--- src/rtl/rnbip_ctrl_seq.sv ---
// rnbip_ctrl_seq: multicycle fetch/decode sequencer driving the RNBIP-2 8x8 register file and ALU.
// Latency (zero-wait memory, FETCH to next FETCH): MOV 3, MVI 4, ALU 4, NOP/illegal 2; HLT is terminal.
// Backpressure: FETCH/OPERAND hold imem_rd=1 and imem_addr=pc until imem_valid; all other states ignore imem_valid.
//
// Ports: clk/clr_n (async active-low), imem_* fetch handshake, we/mux_sel/read_seg/write_seg register file
// controls, OR2 immediate register, alu_op, sticky halted/illegal flags.
// Optional feature macro RNBIP_STEP_EN: adds input step; each step pulse (remembered one deep) releases one fetch.
module rnbip_ctrl_seq #(
    parameter int                  PC_WIDTH = 8,
    parameter logic [PC_WIDTH-1:0] RESET_PC = '0
) (
    input  logic                clk,
    input  logic                clr_n,
`ifdef RNBIP_STEP_EN
    input  logic                step,
`endif
    input  logic [7:0]          imem_data,
    input  logic                imem_valid,
    output logic                imem_rd,
    output logic [PC_WIDTH-1:0] imem_addr,
    output logic                we,
    output logic [1:0]          mux_sel,
    output logic [2:0]          read_seg,
    output logic [2:0]          write_seg,
    output logic [7:0]          OR2,
    output logic [2:0]          alu_op,
    output logic                halted,
    output logic                illegal
);

    typedef enum logic [2:0] {
        ST_RST     = 3'd0,
        ST_FETCH   = 3'd1,
        ST_DECODE  = 3'd2,
        ST_OPERAND = 3'd3,
        ST_EXEC    = 3'd4,
        ST_WB      = 3'd5,
        ST_HALT    = 3'd6
    } state_t;

    state_t              state_q, state_d;
    logic [PC_WIDTH-1:0] pc_q, pc_d;
    logic [7:0]          ir_q, ir_d;
    logic [7:0]          or2_q, or2_d;
    logic                halted_q, halted_d;
    logic                illegal_q, illegal_d;
    logic                fetch_go;

    // Instruction class decode, purely from ir so the controls stay stable DECODE..WB.
    logic [4:0] cls;
    logic [2:0] reg_n;
    logic [4:0] alu_diff;
    logic       is_mov_rn, is_mov_r0, is_mvi, is_alu, is_hlt, is_nop, is_ill;

    assign cls       = ir_q[7:3];
    assign reg_n     = ir_q[2:0];
    assign alu_diff  = cls - 5'd4;
    assign is_mov_rn = (cls == 5'd1);
    assign is_mov_r0 = (cls == 5'd2);
    assign is_mvi    = (cls == 5'd3);
    assign is_alu    = (cls >= 5'd4) && (cls <= 5'd8);
    assign is_hlt    = (cls == 5'd31);
    assign is_nop    = (cls == 5'd0);
    assign is_ill    = !(is_mov_rn || is_mov_r0 || is_mvi || is_alu || is_hlt || is_nop);

`ifdef RNBIP_STEP_EN
    logic step_pend_q, step_pend_d;
    assign fetch_go = step_pend_q;
`else
    assign fetch_go = 1'b1;
`endif

    // State register
    always_ff @(posedge clk or negedge clr_n) begin
        if (!clr_n) begin
            state_q   <= ST_RST;
            pc_q      <= RESET_PC;
            ir_q      <= 8'h00;
            or2_q     <= 8'h00;
            halted_q  <= 1'b0;
            illegal_q <= 1'b0;
`ifdef RNBIP_STEP_EN
            step_pend_q <= 1'b0;
`endif
        end else begin
            state_q   <= state_d;
            pc_q      <= pc_d;
            ir_q      <= ir_d;
            or2_q     <= or2_d;
            halted_q  <= halted_d;
            illegal_q <= illegal_d;
`ifdef RNBIP_STEP_EN
            step_pend_q <= step_pend_d;
`endif
        end
    end

    // Next-state logic
    always_comb begin
        state_d   = state_q;
        pc_d      = pc_q;
        ir_d      = ir_q;
        or2_d     = or2_q;
        halted_d  = halted_q;
        illegal_d = illegal_q;
        case (state_q)
            ST_RST:   state_d = ST_FETCH;
            ST_FETCH: begin
                if (fetch_go && imem_valid) begin
                    ir_d    = imem_data;
                    pc_d    = pc_q + PC_WIDTH'(1);
                    state_d = ST_DECODE;
                end
            end
            ST_DECODE: begin
                if (is_mov_rn || is_mov_r0) begin
                    state_d = ST_WB;
                end else if (is_mvi) begin
                    state_d = ST_OPERAND;
                end else if (is_alu) begin
                    state_d = ST_EXEC;
                end else if (is_hlt) begin
                    halted_d = 1'b1;
                    state_d  = ST_HALT;
                end else begin
                    illegal_d = illegal_q | is_ill;
                    state_d   = ST_FETCH;
                end
            end
            ST_OPERAND: begin
                if (imem_valid) begin
                    or2_d   = imem_data;
                    pc_d    = pc_q + PC_WIDTH'(1);
                    state_d = ST_WB;
                end
            end
            ST_EXEC:  state_d = ST_WB;
            ST_WB:    state_d = ST_FETCH;
            ST_HALT:  state_d = ST_HALT;
            default:  state_d = ST_RST;
        endcase
    end

`ifdef RNBIP_STEP_EN
    // A pending step is consumed by the accepted fetch; a new pulse re-arms it (one deep).
    always_comb begin
        step_pend_d = step_pend_q;
        if (state_q == ST_FETCH && step_pend_q && imem_valid) begin
            step_pend_d = 1'b0;
        end
        if (step) begin
            step_pend_d = 1'b1;
        end
    end
`endif

    // Output logic
    always_comb begin
        imem_rd   = ((state_q == ST_FETCH) && fetch_go) || (state_q == ST_OPERAND);
        imem_addr = pc_q;
        we        = (state_q == ST_WB);
        mux_sel   = 2'b00;
        read_seg  = 3'd0;
        write_seg = 3'd0;
        alu_op    = 3'd0;
        if (is_mov_rn) begin
            mux_sel   = 2'b00;
            write_seg = reg_n;
        end else if (is_mov_r0) begin
            mux_sel   = 2'b01;
            write_seg = reg_n;
        end else if (is_mvi) begin
            mux_sel   = 2'b10;
            write_seg = reg_n;
        end else if (is_alu) begin
            // ALU result always lands in R0; RN is presented on port B.
            mux_sel   = 2'b11;
            read_seg  = reg_n;
            write_seg = 3'd0;
            alu_op    = alu_diff[2:0];
        end
        OR2     = or2_q;
        halted  = halted_q;
        illegal = illegal_q;
    end

endmodule

--- config.mk ---
export PLATFORM = asap7
export DESIGN_NAME = rnbip_ctrl_seq
export DESIGN_NICKNAME = d
export VERILOG_FILES = /design/src/rtl/rnbip_ctrl_seq.sv
export SDC_FILE = /design/constraint.sdc
export NUM_CORES = 1
export LEC_CHECK = 0
export BUFFER_PORTS_ARGS = -buffer_cell BUFx4_ASAP7_75t_R
export CORE_MARGIN = 1.5
export CORE_UTILIZATION = 45
export CORNER = BC
export CTS_CLUSTER_DIAMETER = 20
export DETAILED_ROUTE_END_ITERATION = 7
export PLACE_DENSITY = 0.7
export SYNTH_ARGS = -nofsm -noshare
export SYNTH_HDL_FRONTEND = slang
export SYNTH_SLANG_ARGS = --single-unit
--- constraint.sdc ---
# times in ps, capacitances in fF
create_clock -name clk -period 409 [get_ports clk]
set_input_delay 61.35 -clock clk [delete_from_list [all_inputs] [get_ports clk]]
set_output_delay 61.35 -clock clk [all_outputs]
set_load 1 [all_outputs]
==> qor.log, run 1 <==
INFO  run_status     run_status=completed
INFO  yosys          async_flop_share=1.00
INFO  yosys          post_synth_inst_count=156
INFO  yosys          postSynthAreaPerCell=0.141squm
INFO  timing         setup_viol_count_final=0
INFO  cts            cts_hold_buffers=0
INFO  critical_path  crit_end=read_seg[2]
INFO  yosys          synth.yosys.seq_area_share=0.499
INFO  global_route   first_pass_grt_wire_length=680microns
INFO  cts            clk_transition_reported_paths=21ps
INFO  routing        drc=0
INFO  timing         min_period_over_period=0.637
INFO  critical_path  crit_type=reg -> out
INFO  timing         fmax=3840MHz
INFO  global_route   grt_pass1_vias=1501
INFO  critical_path  crit_path_start_kind=register
INFO  routing        drt_first_iter_violations=25
INFO  timing         worst_setup_margin=148ps
INFO  power          ir_drop=3.12mV
INFO  critical_path  crit-reg2reg-launch=state_q[0]
INFO  cts            post_cts_resize_count=0
INFO  yosys          synthDominantCellAreaShare=0.499
INFO  timing         fin_tns_setup=0ps
INFO  critical_path  r2r_slack=205ps
INFO  cts            cts.sink_count=29
INFO  yosys          synth.ff_latch_count=29
INFO  cells_and_area fill_cells=279
INFO  routing        number_of_vias_per_cell=5.68
INFO  timing         max-slew-margin-rel=0.633
INFO  floorplanning  die_w=10.0microns
INFO  place          globalplace.congestion=0.552
INFO  routing        total_detailed_routing_wirelength=416microns
INFO  cells_and_area utilization=0.614
INFO  routing        ant_nets=0
INFO  critical_path  worstSetupStartpoint=ir_q[3]
INFO  cts            clk-insertion-delay-late=36ps
INFO  floorplanning  die_h=10.0microns
INFO  place          portBuffers=41
INFO  yosys          synthesis.yosys.warnings=1
INFO  power          power.density=21700nW/um^2
INFO  cells_and_area layout_cell_share_with_drive_strength_beyond_1=0.348
INFO  floorplanning  fp.dieArea=100squm
INFO  timing         finalWorstPathRequiredPeriod=261ps
INFO  critical_path  critical_path.reg2reg.endpoint=ir_q[0]
INFO  yosys          synthTopCellsByCount=DFFASRHQNx1_ASAP7_75t_R, INVx1_ASAP7_75t_R, NOR2x1_ASAP7_75t_R, AO21x1_ASAP7_75t_R, NAND2x1_ASAP7_75t_R
INFO  critical_path  maximum_fanout_encountered_on_the_critical_timing_path=9
INFO  yosys          main_flop_type_after_synthesis=DFFASRHQNx1_ASAP7_75t_R
INFO  timing         fin_worst_hold_slack=30.1ps
INFO  timing         unrepaired_setup_endpoints_after_global_routing=no
INFO  timing         finalHoldViolations=0
INFO  global_route   largest_net_degree_at_the_start_of_global_routing=30
INFO  place          dpl_worst_slack=192ps
INFO  floorplanning  num_rows=25
INFO  yosys          synth_area_leaders=DFFASRHQNx1_ASAP7_75t_R, NOR2x1_ASAP7_75t_R, AO21x1_ASAP7_75t_R, INVx1_ASAP7_75t_R, NAND2x1_ASAP7_75t_R
INFO  timing         slew_viol_final=0
INFO  cts            cts_tree=done
INFO  cts            clk_path_buf_depth=2
INFO  floorplanning  floorplan.core_area=47.0squm
INFO  cts            post_cts.repair.setup_buffers=0
INFO  cts            h-tree-depth=2
INFO  yosys          synth.cell_area=22.0squm
INFO  run            max_cap_viol_count=0
INFO  critical_path  worst_ep_arrival_time=199ps
INFO  timing         worst_pin_slew=117ps
INFO  cts            clk_root_buffer_cell=BUFx2_ASAP7_75t_R
INFO  place          detailed_place_hpwl=326microns
INFO  yosys          synth.most_common_cell=DFFASRHQNx1_ASAP7_75t_R
INFO  yosys          netlist.top_cell.by_area=DFFASRHQNx1_ASAP7_75t_R
INFO  timing         clock_skews=3.24ps
INFO  global_route   grt_overflow=0
INFO  cells_and_area antenna-diode-count=0
INFO  routing        firstDrtPassIters=2
INFO  yosys          synth.distinct_cells=26
INFO  cts            cts-buffers-inserted=5
INFO  min_path       hold_path.class=in -> async
INFO  critical_path  critPathCaptureType=output port
INFO  power          total_leakage_power=0.0147uW
INFO  routing        detail_route.wl_per_cell=1.52microns
INFO  floorplanning  initial_core_utilization=0.469
INFO  routing        num_vias=1556
INFO  cells_and_area syn_to_final_growth=31.0%
INFO  floorplanning  io_pins=42
INFO  cells_and_area finalNetCount=234
INFO  global_route   grt_util_all_layers=0.0530
INFO  critical_path  worstPathRequired=348ps
INFO  critical_path  r2r.worst_path.cells=5
stage by stage:
stage / area, sq um / std cells / power [uW]
2_1_floorplan: 23.3 / 184 / 463
3_3_place_gp: 28.2 / 266 / 560
3_5_place_dp: 28.2 / 266 / 564
4_1_cts: 28.9 / 274 / 631
5_1_grt: 28.9 / 274 / 651
6_report: 28.9 / 274 / 627
cells by family (layout without fill, tap and decap cells):
| logic type | after synthesis | in the layout | synth area share |
|---|---|---|---|
| XOR/XNOR | 6 | 6 | 0.0443 |
| AO/OA/AOI/OAI | 33 | 33 | 0.153 |
| AND/OR/NAND/NOR | 53 | 53 | 0.218 |
| flip-flops | 29 | 29 | 0.499 |
| buffers and inverters | 34 | 74 | 0.0833 |
| other | 1 | 29 | 0.00198 |
cell type report:
cell class,count,area [sq um],share of cell area
inverter,25,1.11,0.0384
multi-input combinational,92,9.17,0.318
clock buffer,7,0.612,0.0212
clock inverter,1,0.0729,0.00253
timing repair buffer,41,4.18,0.145
sequential,29,11.0,0.381
tap,50,1.46,0.0505
tie,29,1.27,0.0439
report_power, final:
part           internal, uW  total (uW)  switching [uW]
Sequential              180         246            66.0
Clock                  31.7        68.3            36.6
Combinational           190         313             123
Total                   402         627             225
state kept, by name, indices dropped and copies added (netlist names):
name and flops:
OR2 8, imem_addr 8, ir_q 8, state_q 3, halted 1, illegal 1
worst min-delay path by stage:
stage | startpoint | endpoint | slack (ps) | cells past startpoint
floorplan | halted | halted | 36 | 1
global placement | halted | halted | 37 | 1
detailed placement | halted | halted | 37 | 1
CTS | clr_n | imem_addr[4] | 32 | 1
global route | clr_n | imem_addr[4] | 30 | 1
finish | clr_n | imem_addr[4] | 30 | 1
placed cells by master (no fill, tap or decap), types with 2 or more instances in the layout:
master,synthesis,final
OR5x1_ASAP7_75t_R,2,2
AOI21x1_ASAP7_75t_R,2,2
OR2x2_ASAP7_75t_R,2,2
INVx1_ASAP7_75t_R,24,24
OR3x1_ASAP7_75t_R,6,6
BUFx4_ASAP7_75t_R,0,41
OR4x1_ASAP7_75t_R,2,2
OAI21x1_ASAP7_75t_R,4,4
DFFASRHQNx1_ASAP7_75t_R,29,29
TIEHIx1_ASAP7_75t_R,1,29
BUFx2_ASAP7_75t_R,6,6
AND4x1_ASAP7_75t_R,2,2
AO21x1_ASAP7_75t_R,14,14
NOR2x1_ASAP7_75t_R,15,15
OA21x2_ASAP7_75t_R,9,9
XNOR2x2_ASAP7_75t_R,5,5
OA211x2_ASAP7_75t_R,2,2
AND2x2_ASAP7_75t_R,9,9
AND3x1_ASAP7_75t_R,3,3
NAND2x1_ASAP7_75t_R,11,11
routing by layer:
| layer | global-route usage | wire, microns | share of wire | up-vias |
|---|---|---|---|---|
| M1 | - | - | - | 595 |
| M2 | 0.103 | 150 | 0.36 | 848 |
| M3 | 0.104 | 201 | 0.48 | 91 |
| M4 | 0.0335 | 47 | 0.11 | 22 |
| M5 | 0.0186 | 16 | 0.038 | 0 |
| M6 | 0 | 0 | 0 | 0 |
| M7 | 0 | 0 | 0 | - |
critical path, cell delays in order, from the launching register on:
cell and delay (ps):
DFFASRHQNx1_ASAP7_75t_R 69, AND4x1_ASAP7_75t_R 40, OAI21x1_ASAP7_75t_R 20, NOR2x1_ASAP7_75t_R 12, BUFx4_ASAP7_75t_R 20
No activity file was read; power rests on OpenSTA's default activity.
==> run 2, diff against run 1 <==
- ABC_AREA: default -> 1
- PLACE_DENSITY: 0.7 -> 0.69
- clock period: 409 -> 250 ps (I/O delays scaled with it)
==> qor.log, run 2 <==
INFO  critical_path  depth_of_the_critical_timing_path_with_buffers_and_inverters_included=7 [+3]
INFO  place          portBuffers=41 [unchanged]
INFO  critical_path  worstSetupStartpoint=ir_q[4]
INFO  global_route   first_pass_grt_wire_length=655microns [-3.7%]
INFO  yosys          synth.ff_latch_count=29 [unchanged]
INFO  cts            clk_path_buf_depth=2 [unchanged]
INFO  cells_and_area final_cell_mix=BUFx4_ASAP7_75t_R, INVx1_ASAP7_75t_R, DFFASRHQNx1_ASAP7_75t_R, TIEHIx1_ASAP7_75t_R, NOR2x1_ASAP7_75t_R
INFO  cells_and_area antenna-diode-count=0 [unchanged]
INFO  floorplanning  floorplan.core_area=50.4squm [+7.2%]
INFO  cts            post_cts_resize_count=0 [unchanged]
INFO  run_status     run_status=completed
INFO  floorplanning  fp.dieArea=105squm [+4.7%]
INFO  critical_path  delay_of_the_slowest_critical_path_stage=60ps [-9 ps]
INFO  floorplanning  initial_core_utilization=0.467 [-0.00181]
INFO  timing         finalHoldViolations=0 [unchanged]
INFO  floorplanning  die_h=10.2microns [+2.3%]
INFO  timing         setup_viol_count_final=0 [unchanged]
INFO  critical_path  crit_type=reg -> out
INFO  cells_and_area finalInstanceArea=30.8squm [+6.7%]
INFO  cts            clk-insertion-delay-late=36ps [about the same]
INFO  cells_and_area finalNetCount=253 [+8.1%]
INFO  yosys          synthDominantCellAreaShare=0.467 [-0.0318]
INFO  global_route   grt_pass1_vias=1406 [-6.3%]
INFO  cells_and_area layout_cell_share_with_drive_strength_beyond_1=0.322 [-0.0259]
INFO  critical_path  crit_end=mux_sel[0]
INFO  global_route   grt_util_all_layers=0.0517 [-0.00132]
INFO  critical_path  path_delay_family=simple AND/OR/NAND/NOR gates
INFO  cells_and_area regArea=11.0squm [unchanged]
INFO  critical_path  r2r.worst_path.cells=5 [unchanged]
INFO  critical_path  critPathCaptureType=output port
INFO  run            max_cap_viol_count=0 [unchanged]
INFO  cts            cts_hold_buffers=0 [unchanged]
INFO  yosys          async_flop_share=1.00 [unchanged]
INFO  yosys          synth-adder-area-share=0 [unchanged]
INFO  yosys          synth.cell_area=23.5squm [+6.8%]
INFO  routing        num_vias=1554 [-0.13%]
INFO  timing         unrepaired_setup_endpoints_after_global_routing=no
INFO  routing        total_detailed_routing_wirelength=405microns [-2.6%]
INFO  critical_path  maximum_fanout_encountered_on_the_critical_timing_path=8 [-1]
INFO  floorplanning  io_pins=42 [unchanged]
INFO  routing        m2Wirelength=157microns [+4.7%]
INFO  routing        m3RoutedLength=181microns [-10%]
INFO  yosys          post_synth_and_or_nand_nor_area_fraction=0.276 [+0.0573]
INFO  power          total_leakage_power=0.0152uW [+3.3%]
INFO  timing         min_period_over_period=0.959
INFO  cells_and_area multi_input_comb_area=10.4squm [+14%]
INFO  cts            cts_tree=done
INFO  power          power.density=34200nW/um^2 [+58%]
INFO  critical_path  crit_path_start_kind=register
INFO  timing         fmax=4170MHz
INFO  power          ir_drop=4.88mV [+56%]
INFO  cts            post_cts.repair.setup_buffers=0 [unchanged]
INFO  yosys          synth.yosys.seq_area_share=0.467 [-0.0318]
INFO  critical_path  cpMostUsedCell=NOR2x2_ASAP7_75t_R
INFO  yosys          synthesis.yosys.warnings=1 [unchanged]
INFO  global_route   largest_net_degree_at_the_start_of_global_routing=30 [unchanged]
INFO  yosys          synth.distinct_cells=23 [-12%]
INFO  place          detailed_place_hpwl=326microns [about the same]
INFO  timing         worst_pin_slew=71.3ps [-46.2 ps]
INFO  routing        firstDrtPassIters=2 [unchanged]
INFO  critical_path  critical-path-slowest-cell=DFFASRHQNx1_ASAP7_75t_R
INFO  cts            h-tree-depth=2 [unchanged]
INFO  yosys          synth_area_leaders=DFFASRHQNx1_ASAP7_75t_R, NOR2x1_ASAP7_75t_R, INVx1_ASAP7_75t_R, AO21x1_ASAP7_75t_R, NAND2x1_ASAP7_75t_R
INFO  timing         fin_worst_hold_slack=4.90ps [-25.2 ps]
INFO  cts            cts-buffers-inserted=5 [unchanged]
INFO  critical_path  worst_ep_arrival_time=202ps [+3 ps]
INFO  yosys          post_synth_inst_count=168 [+7.7%]
INFO  cts            cts.sink_count=29 [unchanged]
INFO  place          globalplace.congestion=0.531 [-3.8%]
INFO  yosys          netlist.top_cell.by_area=DFFASRHQNx1_ASAP7_75t_R
INFO  timing         slew_viol_final=0 [unchanged]
INFO  timing         finalWorstPathRequiredPeriod=240ps
INFO  global_route   grt_overflow=0 [unchanged]
INFO  place          detailed_place.area=30.2squm [+7.1%]
INFO  routing        detailroute.wirelength.m4=43microns [-8.5%]
INFO  yosys          post_synth_xor_area_fraction=0.0409 [-0.00345]
INFO  timing         max-slew-margin-rel=0.777 [+0.144]
INFO  routing        highest-signal-layer=M5
INFO  routing        number_of_vias_per_cell=5.29 [-6.9%]
INFO  critical_path  number_of_buffers_and_inverters_on_the_critical_path=2 [+1]
INFO  critical_path  timing.critical_path.cells=AND2x4, NAND2x2, NOR2x2, NOR2x2, INVx1, AO21x1, BUFx4
INFO  cts            clk_transition_reported_paths=18ps [-3 ps]
INFO  cells_and_area mostFrequentLayoutCell=BUFx4_ASAP7_75t_R
INFO  min_path       hold_path.class=in -> async
INFO  timing         fin_tns_setup=0ps [unchanged]
INFO  yosys          postSynthAreaPerCell=0.140squm [-0.82%]
INFO  cells_and_area layoutNonFillerInstCount=294 [+7.3%]
INFO  timing         clock_skews=2.65ps [-0.592 ps]
INFO  cells_and_area fill_cells=307 [+10%]
INFO  place          placedCellCount=287 [+7.9%]
INFO  routing        drt_first_iter_violations=29 [+16%]
INFO  routing        detail_route.wl_per_cell=1.38microns [-9.3%]
INFO  cts            clk_root_buffer_cell=BUFx2_ASAP7_75t_R
INFO  critical_path  critical_path.reg2reg.endpoint=ir_q[2]
INFO  floorplanning  die_w=10.2microns [+2.3%]
INFO  yosys          dominant_combinational_cell_family_by_area_after_synthesis=simple AND/OR/NAND/NOR gates
INFO  floorplanning  num_rows=26 [+4.0%]
INFO  critical_path  r2r_slack=64ps [-141 ps]
INFO  critical_path  worstPathRequired=213ps [-135 ps]
INFO  routing        ant_nets=0 [unchanged]
INFO  yosys          synthTopCellsByCount=INVx1_ASAP7_75t_R, DFFASRHQNx1_ASAP7_75t_R, NOR2x1_ASAP7_75t_R, AO21x1_ASAP7_75t_R, NAND2x1_ASAP7_75t_R
INFO  yosys          synth_compound_gate_area_share=0.127 [-0.0265]
INFO  yosys          synth.most_common_cell=INVx1_ASAP7_75t_R
INFO  cells_and_area syn_to_final_growth=30.8%
INFO  critical_path  crit-reg2reg-launch=state_q[0]
INFO  yosys          main_flop_type_after_synthesis=DFFASRHQNx1_ASAP7_75t_R
INFO  routing        drc=0 [unchanged]
[run 2: kinds of logic after synthesis]
logic type | after synthesis
xor+xnor | 6
buf+inv | 40
compound gates | 29
simple gates | 63
flops | 29
other cells | 1
[run 2: cell type report]
type	instances	share of cell area
Clock buffer	7	0.0199
Multi-Input combinational cell	98	0.339
Timing Repair Buffer	41	0.136
Tap cell	52	0.0492
Tie cell	29	0.0412
Sequential cell	29	0.357
Inverter	38	0.0578
[run 2: stage by stage]
| stage | total power (uW) | setup slack (ps) | util |
|---|---|---|---|
| floorplan | 772 | 71.2 | - |
| global placement | 959 | 51.6 | 0.599 |
| detailed placement | 960 | 50.1 | 0.599 |
| CTS | 1060 | 8.43 | 0.611 |
| global route | 1100 | 0.251 | 0.611 |
| finish | 1050 | 10.3 | 0.611 |
[run 2: routing by layer]
metal,up-vias,global-route usage
M4,31,0.0342
M7,-,0
M5,0,0.0239
M2,819,0.110
M1,624,-
M6,0,0
M3,80,0.0886
[run 2: power by group]
group | switching [uW] | internal (uW)
logic | 276 | 311
registers | 78.4 | 283
clock network | 55.6 | 49.8
total | 410 | 644
[run 2: worst min-delay path by stage]
stage	startpoint	to	slack, ps	cells past startpoint
2_1_floorplan	clr_n	OR2[0]	21	0
3_3_place_gp	halted	halted	46	2
3_5_place_dp	halted	halted	47	2
4_1_cts	clr_n	illegal	9	1
5_1_grt	clr_n	ir_q[6]	5	1
6_report	clr_n	ir_q[7]	5	1
==> run 3, diff against run 2 <==
- ABC_AREA: 1 -> default
- PLACE_DENSITY: 0.69 -> 0.7
==> qor.log, run 3 (same netlist as run 1, synthesis figures left out) <==
INFO  run_status     run_status=completed
INFO  place          globalplace.congestion=0.537 [+1.0%]
INFO  floorplanning  io_pins=42 [unchanged]
INFO  critical_path  path_delay_family=flip-flops
INFO  critical_path  delay_of_the_slowest_critical_path_stage=63ps [+4 ps]
INFO  cells_and_area layout_cell_share_with_drive_strength_beyond_1=0.351 [+0.0288]
INFO  timing         finalHoldViolations=0 [unchanged]
INFO  critical_path  r2r_slack=44ps [-20 ps]
INFO  floorplanning  initial_core_utilization=0.469 [+0.00181]
INFO  critical_path  maximum_fanout_encountered_on_the_critical_timing_path=8 [unchanged]
INFO  cts            cts.sink_count=29 [unchanged]
INFO  critical_path  worstPathRequired=213ps [about the same]
INFO  cells_and_area utilization=0.616 [+0.00537]
INFO  cts            cts-buffers-inserted=5 [unchanged]
INFO  global_route   grt_overflow=0 [unchanged]
INFO  timing         unrepaired_setup_endpoints_after_global_routing=no
INFO  routing        drt_first_iter_violations=23 [-21%]
INFO  cts            h-tree-depth=2 [unchanged]
INFO  critical_path  critical-path-slowest-cell=DFFASRHQNx1_ASAP7_75t_R
INFO  global_route   grt-busiest-layer=M2
INFO  floorplanning  floorplan.core_area=47.0squm [-6.7%]
INFO  cells_and_area syn_to_final_growth=31.4%
INFO  timing         fmax=4250MHz [+1.9%]
INFO  critical_path  timing.critical_path.cells=INVx1, AND4x1, OAI21x1, NOR2x1, BUFx4
INFO  routing        number_of_vias_per_cell=5.57 [+5.5%]
INFO  global_route   use_m4=0.0363 [+0.00209]
INFO  critical_path  number_of_buffers_and_inverters_on_the_critical_path=2 [unchanged]
INFO  global_route   grt_util_all_layers=0.0550 [+0.00333]
INFO  global_route   first_pass_grt_wire_length=702microns [+7.2%]
INFO  cts            post_cts.repair.setup_buffers=0 [unchanged]
INFO  place          detailed_place_hpwl=337microns [+3.4%]
INFO  cts            clk_transition_reported_paths=23ps [+5 ps]
INFO  timing         clock_skews=3.26ps [+0.610 ps]
INFO  critical_path  worst_ep_arrival_time=198ps [-4 ps]
INFO  cts            post_cts_resize_count=0 [unchanged]
INFO  power          power.density=35700nW/um^2 [+4.3%]
INFO  routing        num_vias=1533 [-1.4%]
INFO  timing         slew_viol_final=0 [unchanged]
INFO  floorplanning  num_rows=25 [-3.8%]
INFO  routing        detail_route.wl_per_cell=1.57microns [+14%]
INFO  critical_path  crit_type=reg -> out
INFO  routing        drc=0 [unchanged]
INFO  cts            cts_hold_buffers=0 [unchanged]
INFO  power          ir_drop=5.22mV [+6.9%]
INFO  critical_path  worstSetupStartpoint=ir_q[6]
INFO  timing         min_period_over_period=0.941 [-0.0177]
INFO  cts            cts_tree=done
INFO  cells_and_area final_cell_mix=BUFx4_ASAP7_75t_R, DFFASRHQNx1_ASAP7_75t_R, TIEHIx1_ASAP7_75t_R, INVx1_ASAP7_75t_R, NOR2x1_ASAP7_75t_R
INFO  cts            clk_path_buf_depth=2 [unchanged]
INFO  routing        ant_nets=0 [unchanged]
INFO  global_route   largest_net_degree_at_the_start_of_global_routing=30 [unchanged]
INFO  run            max_cap_viol_count=0 [unchanged]
INFO  timing         finalWorstPathRequiredPeriod=235ps [-4.42 ps]
INFO  routing        firstDrtPassIters=3 [+1]
INFO  cells_and_area finalNetCount=235 [-7.1%]
INFO  floorplanning  die_h=10.0microns [-2.3%]
INFO  cells_and_area mostFrequentLayoutCell=BUFx4_ASAP7_75t_R
INFO  floorplanning  fp.dieArea=100squm [-4.5%]
INFO  routing        total_detailed_routing_wirelength=433microns [+6.9%]
INFO  global_route   grt_pass1_vias=1491 [+6.0%]
INFO  timing         worst_pin_slew=114ps [+42.6 ps]
INFO  timing         setup_viol_count_final=0 [unchanged]
INFO  place          portBuffers=41 [unchanged]
INFO  cts            clk-insertion-delay-late=37ps [about the same]
INFO  global_route   global_route.usage.m3=0.107 [+0.0187]
INFO  timing         max-slew-margin-rel=0.644 [-0.133]
INFO  min_path       hold_path.class=in -> async
INFO  critical_path  crit_path_start_kind=register
INFO  critical_path  critPathCaptureType=output port
INFO  power          total_leakage_power=0.0148uW [-2.6%]
INFO  cells_and_area antenna-diode-count=0 [unchanged]
INFO  cts            clk_root_buffer_cell=BUFx2_ASAP7_75t_R
INFO  floorplanning  die_w=10.0microns [-2.3%]
INFO  timing         fin_tns_setup=0ps [unchanged]
INFO  critical_path  crit-reg2reg-launch=state_q[0]
INFO  cells_and_area fill_cells=251 [-18%]
INFO  global_route   gr-usage-m2=0.108 [-0.00141]
==> run 3: through the flow <==
step / std cells / cell area (sq um) / hold WS [ps] / power [uW] / setup slack, ps
global route: 275 / 29.0 / 2.69 / 1070 / 5.97
finish: 275 / 29.0 / 4.07 / 1030 / 14.7
floorplan: 184 / 23.3 / 20.6 / 758 / 65.9
detailed placement: 267 / 28.3 / 37.3 / 927 / 48.2
global placement: 267 / 28.3 / 37.3 / 920 / 55.9
CTS: 275 / 29.0 / 6.69 / 1040 / 14.6
==> run 3: layer usage <==
layer,up-vias,wire length [microns]
M1,598,-
M2,826,162
M3,87,210
M4,22,45
M5,0,14
M6,0,0
M7,-,0
==> run 3: where the power goes <==
group / internal (uW) / switching (uW) / total [uW] / leakage, uW
sequential: 294 / 100 / 394 / 0.00344
combinational: 315 / 210 / 525 / 0.0109
clock: 49.4 / 65.2 / 115 / 0.000484
total: 658 / 376 / 1030 / 0.0148
==> run 3: cell type report <==
type | instances | area (sq um) | share of cell area
Inverter | 25 | 1.11 | 0.0382
Sequential cell | 29 | 11.0 | 0.379
Tap cell | 50 | 1.46 | 0.0503
Tie cell | 29 | 1.27 | 0.0438
Timing Repair Buffer | 42 | 4.27 | 0.147
Clock buffer | 6 | 0.539 | 0.0186
Multi-Input combinational cell | 92 | 9.17 | 0.317
Clock inverter | 2 | 0.160 | 0.00554
==> run 3: final timing paths <==
check / cells past startpoint / to
max: 5 / alu_op[0]
min: 1 / imem_addr[4]
max reg2reg: 5 / ir_q[2]
min reg2reg: 1 / halted
max in group asynchronous: 1 / ir_q[6]
min in group clk: 2 / ir_q[4]
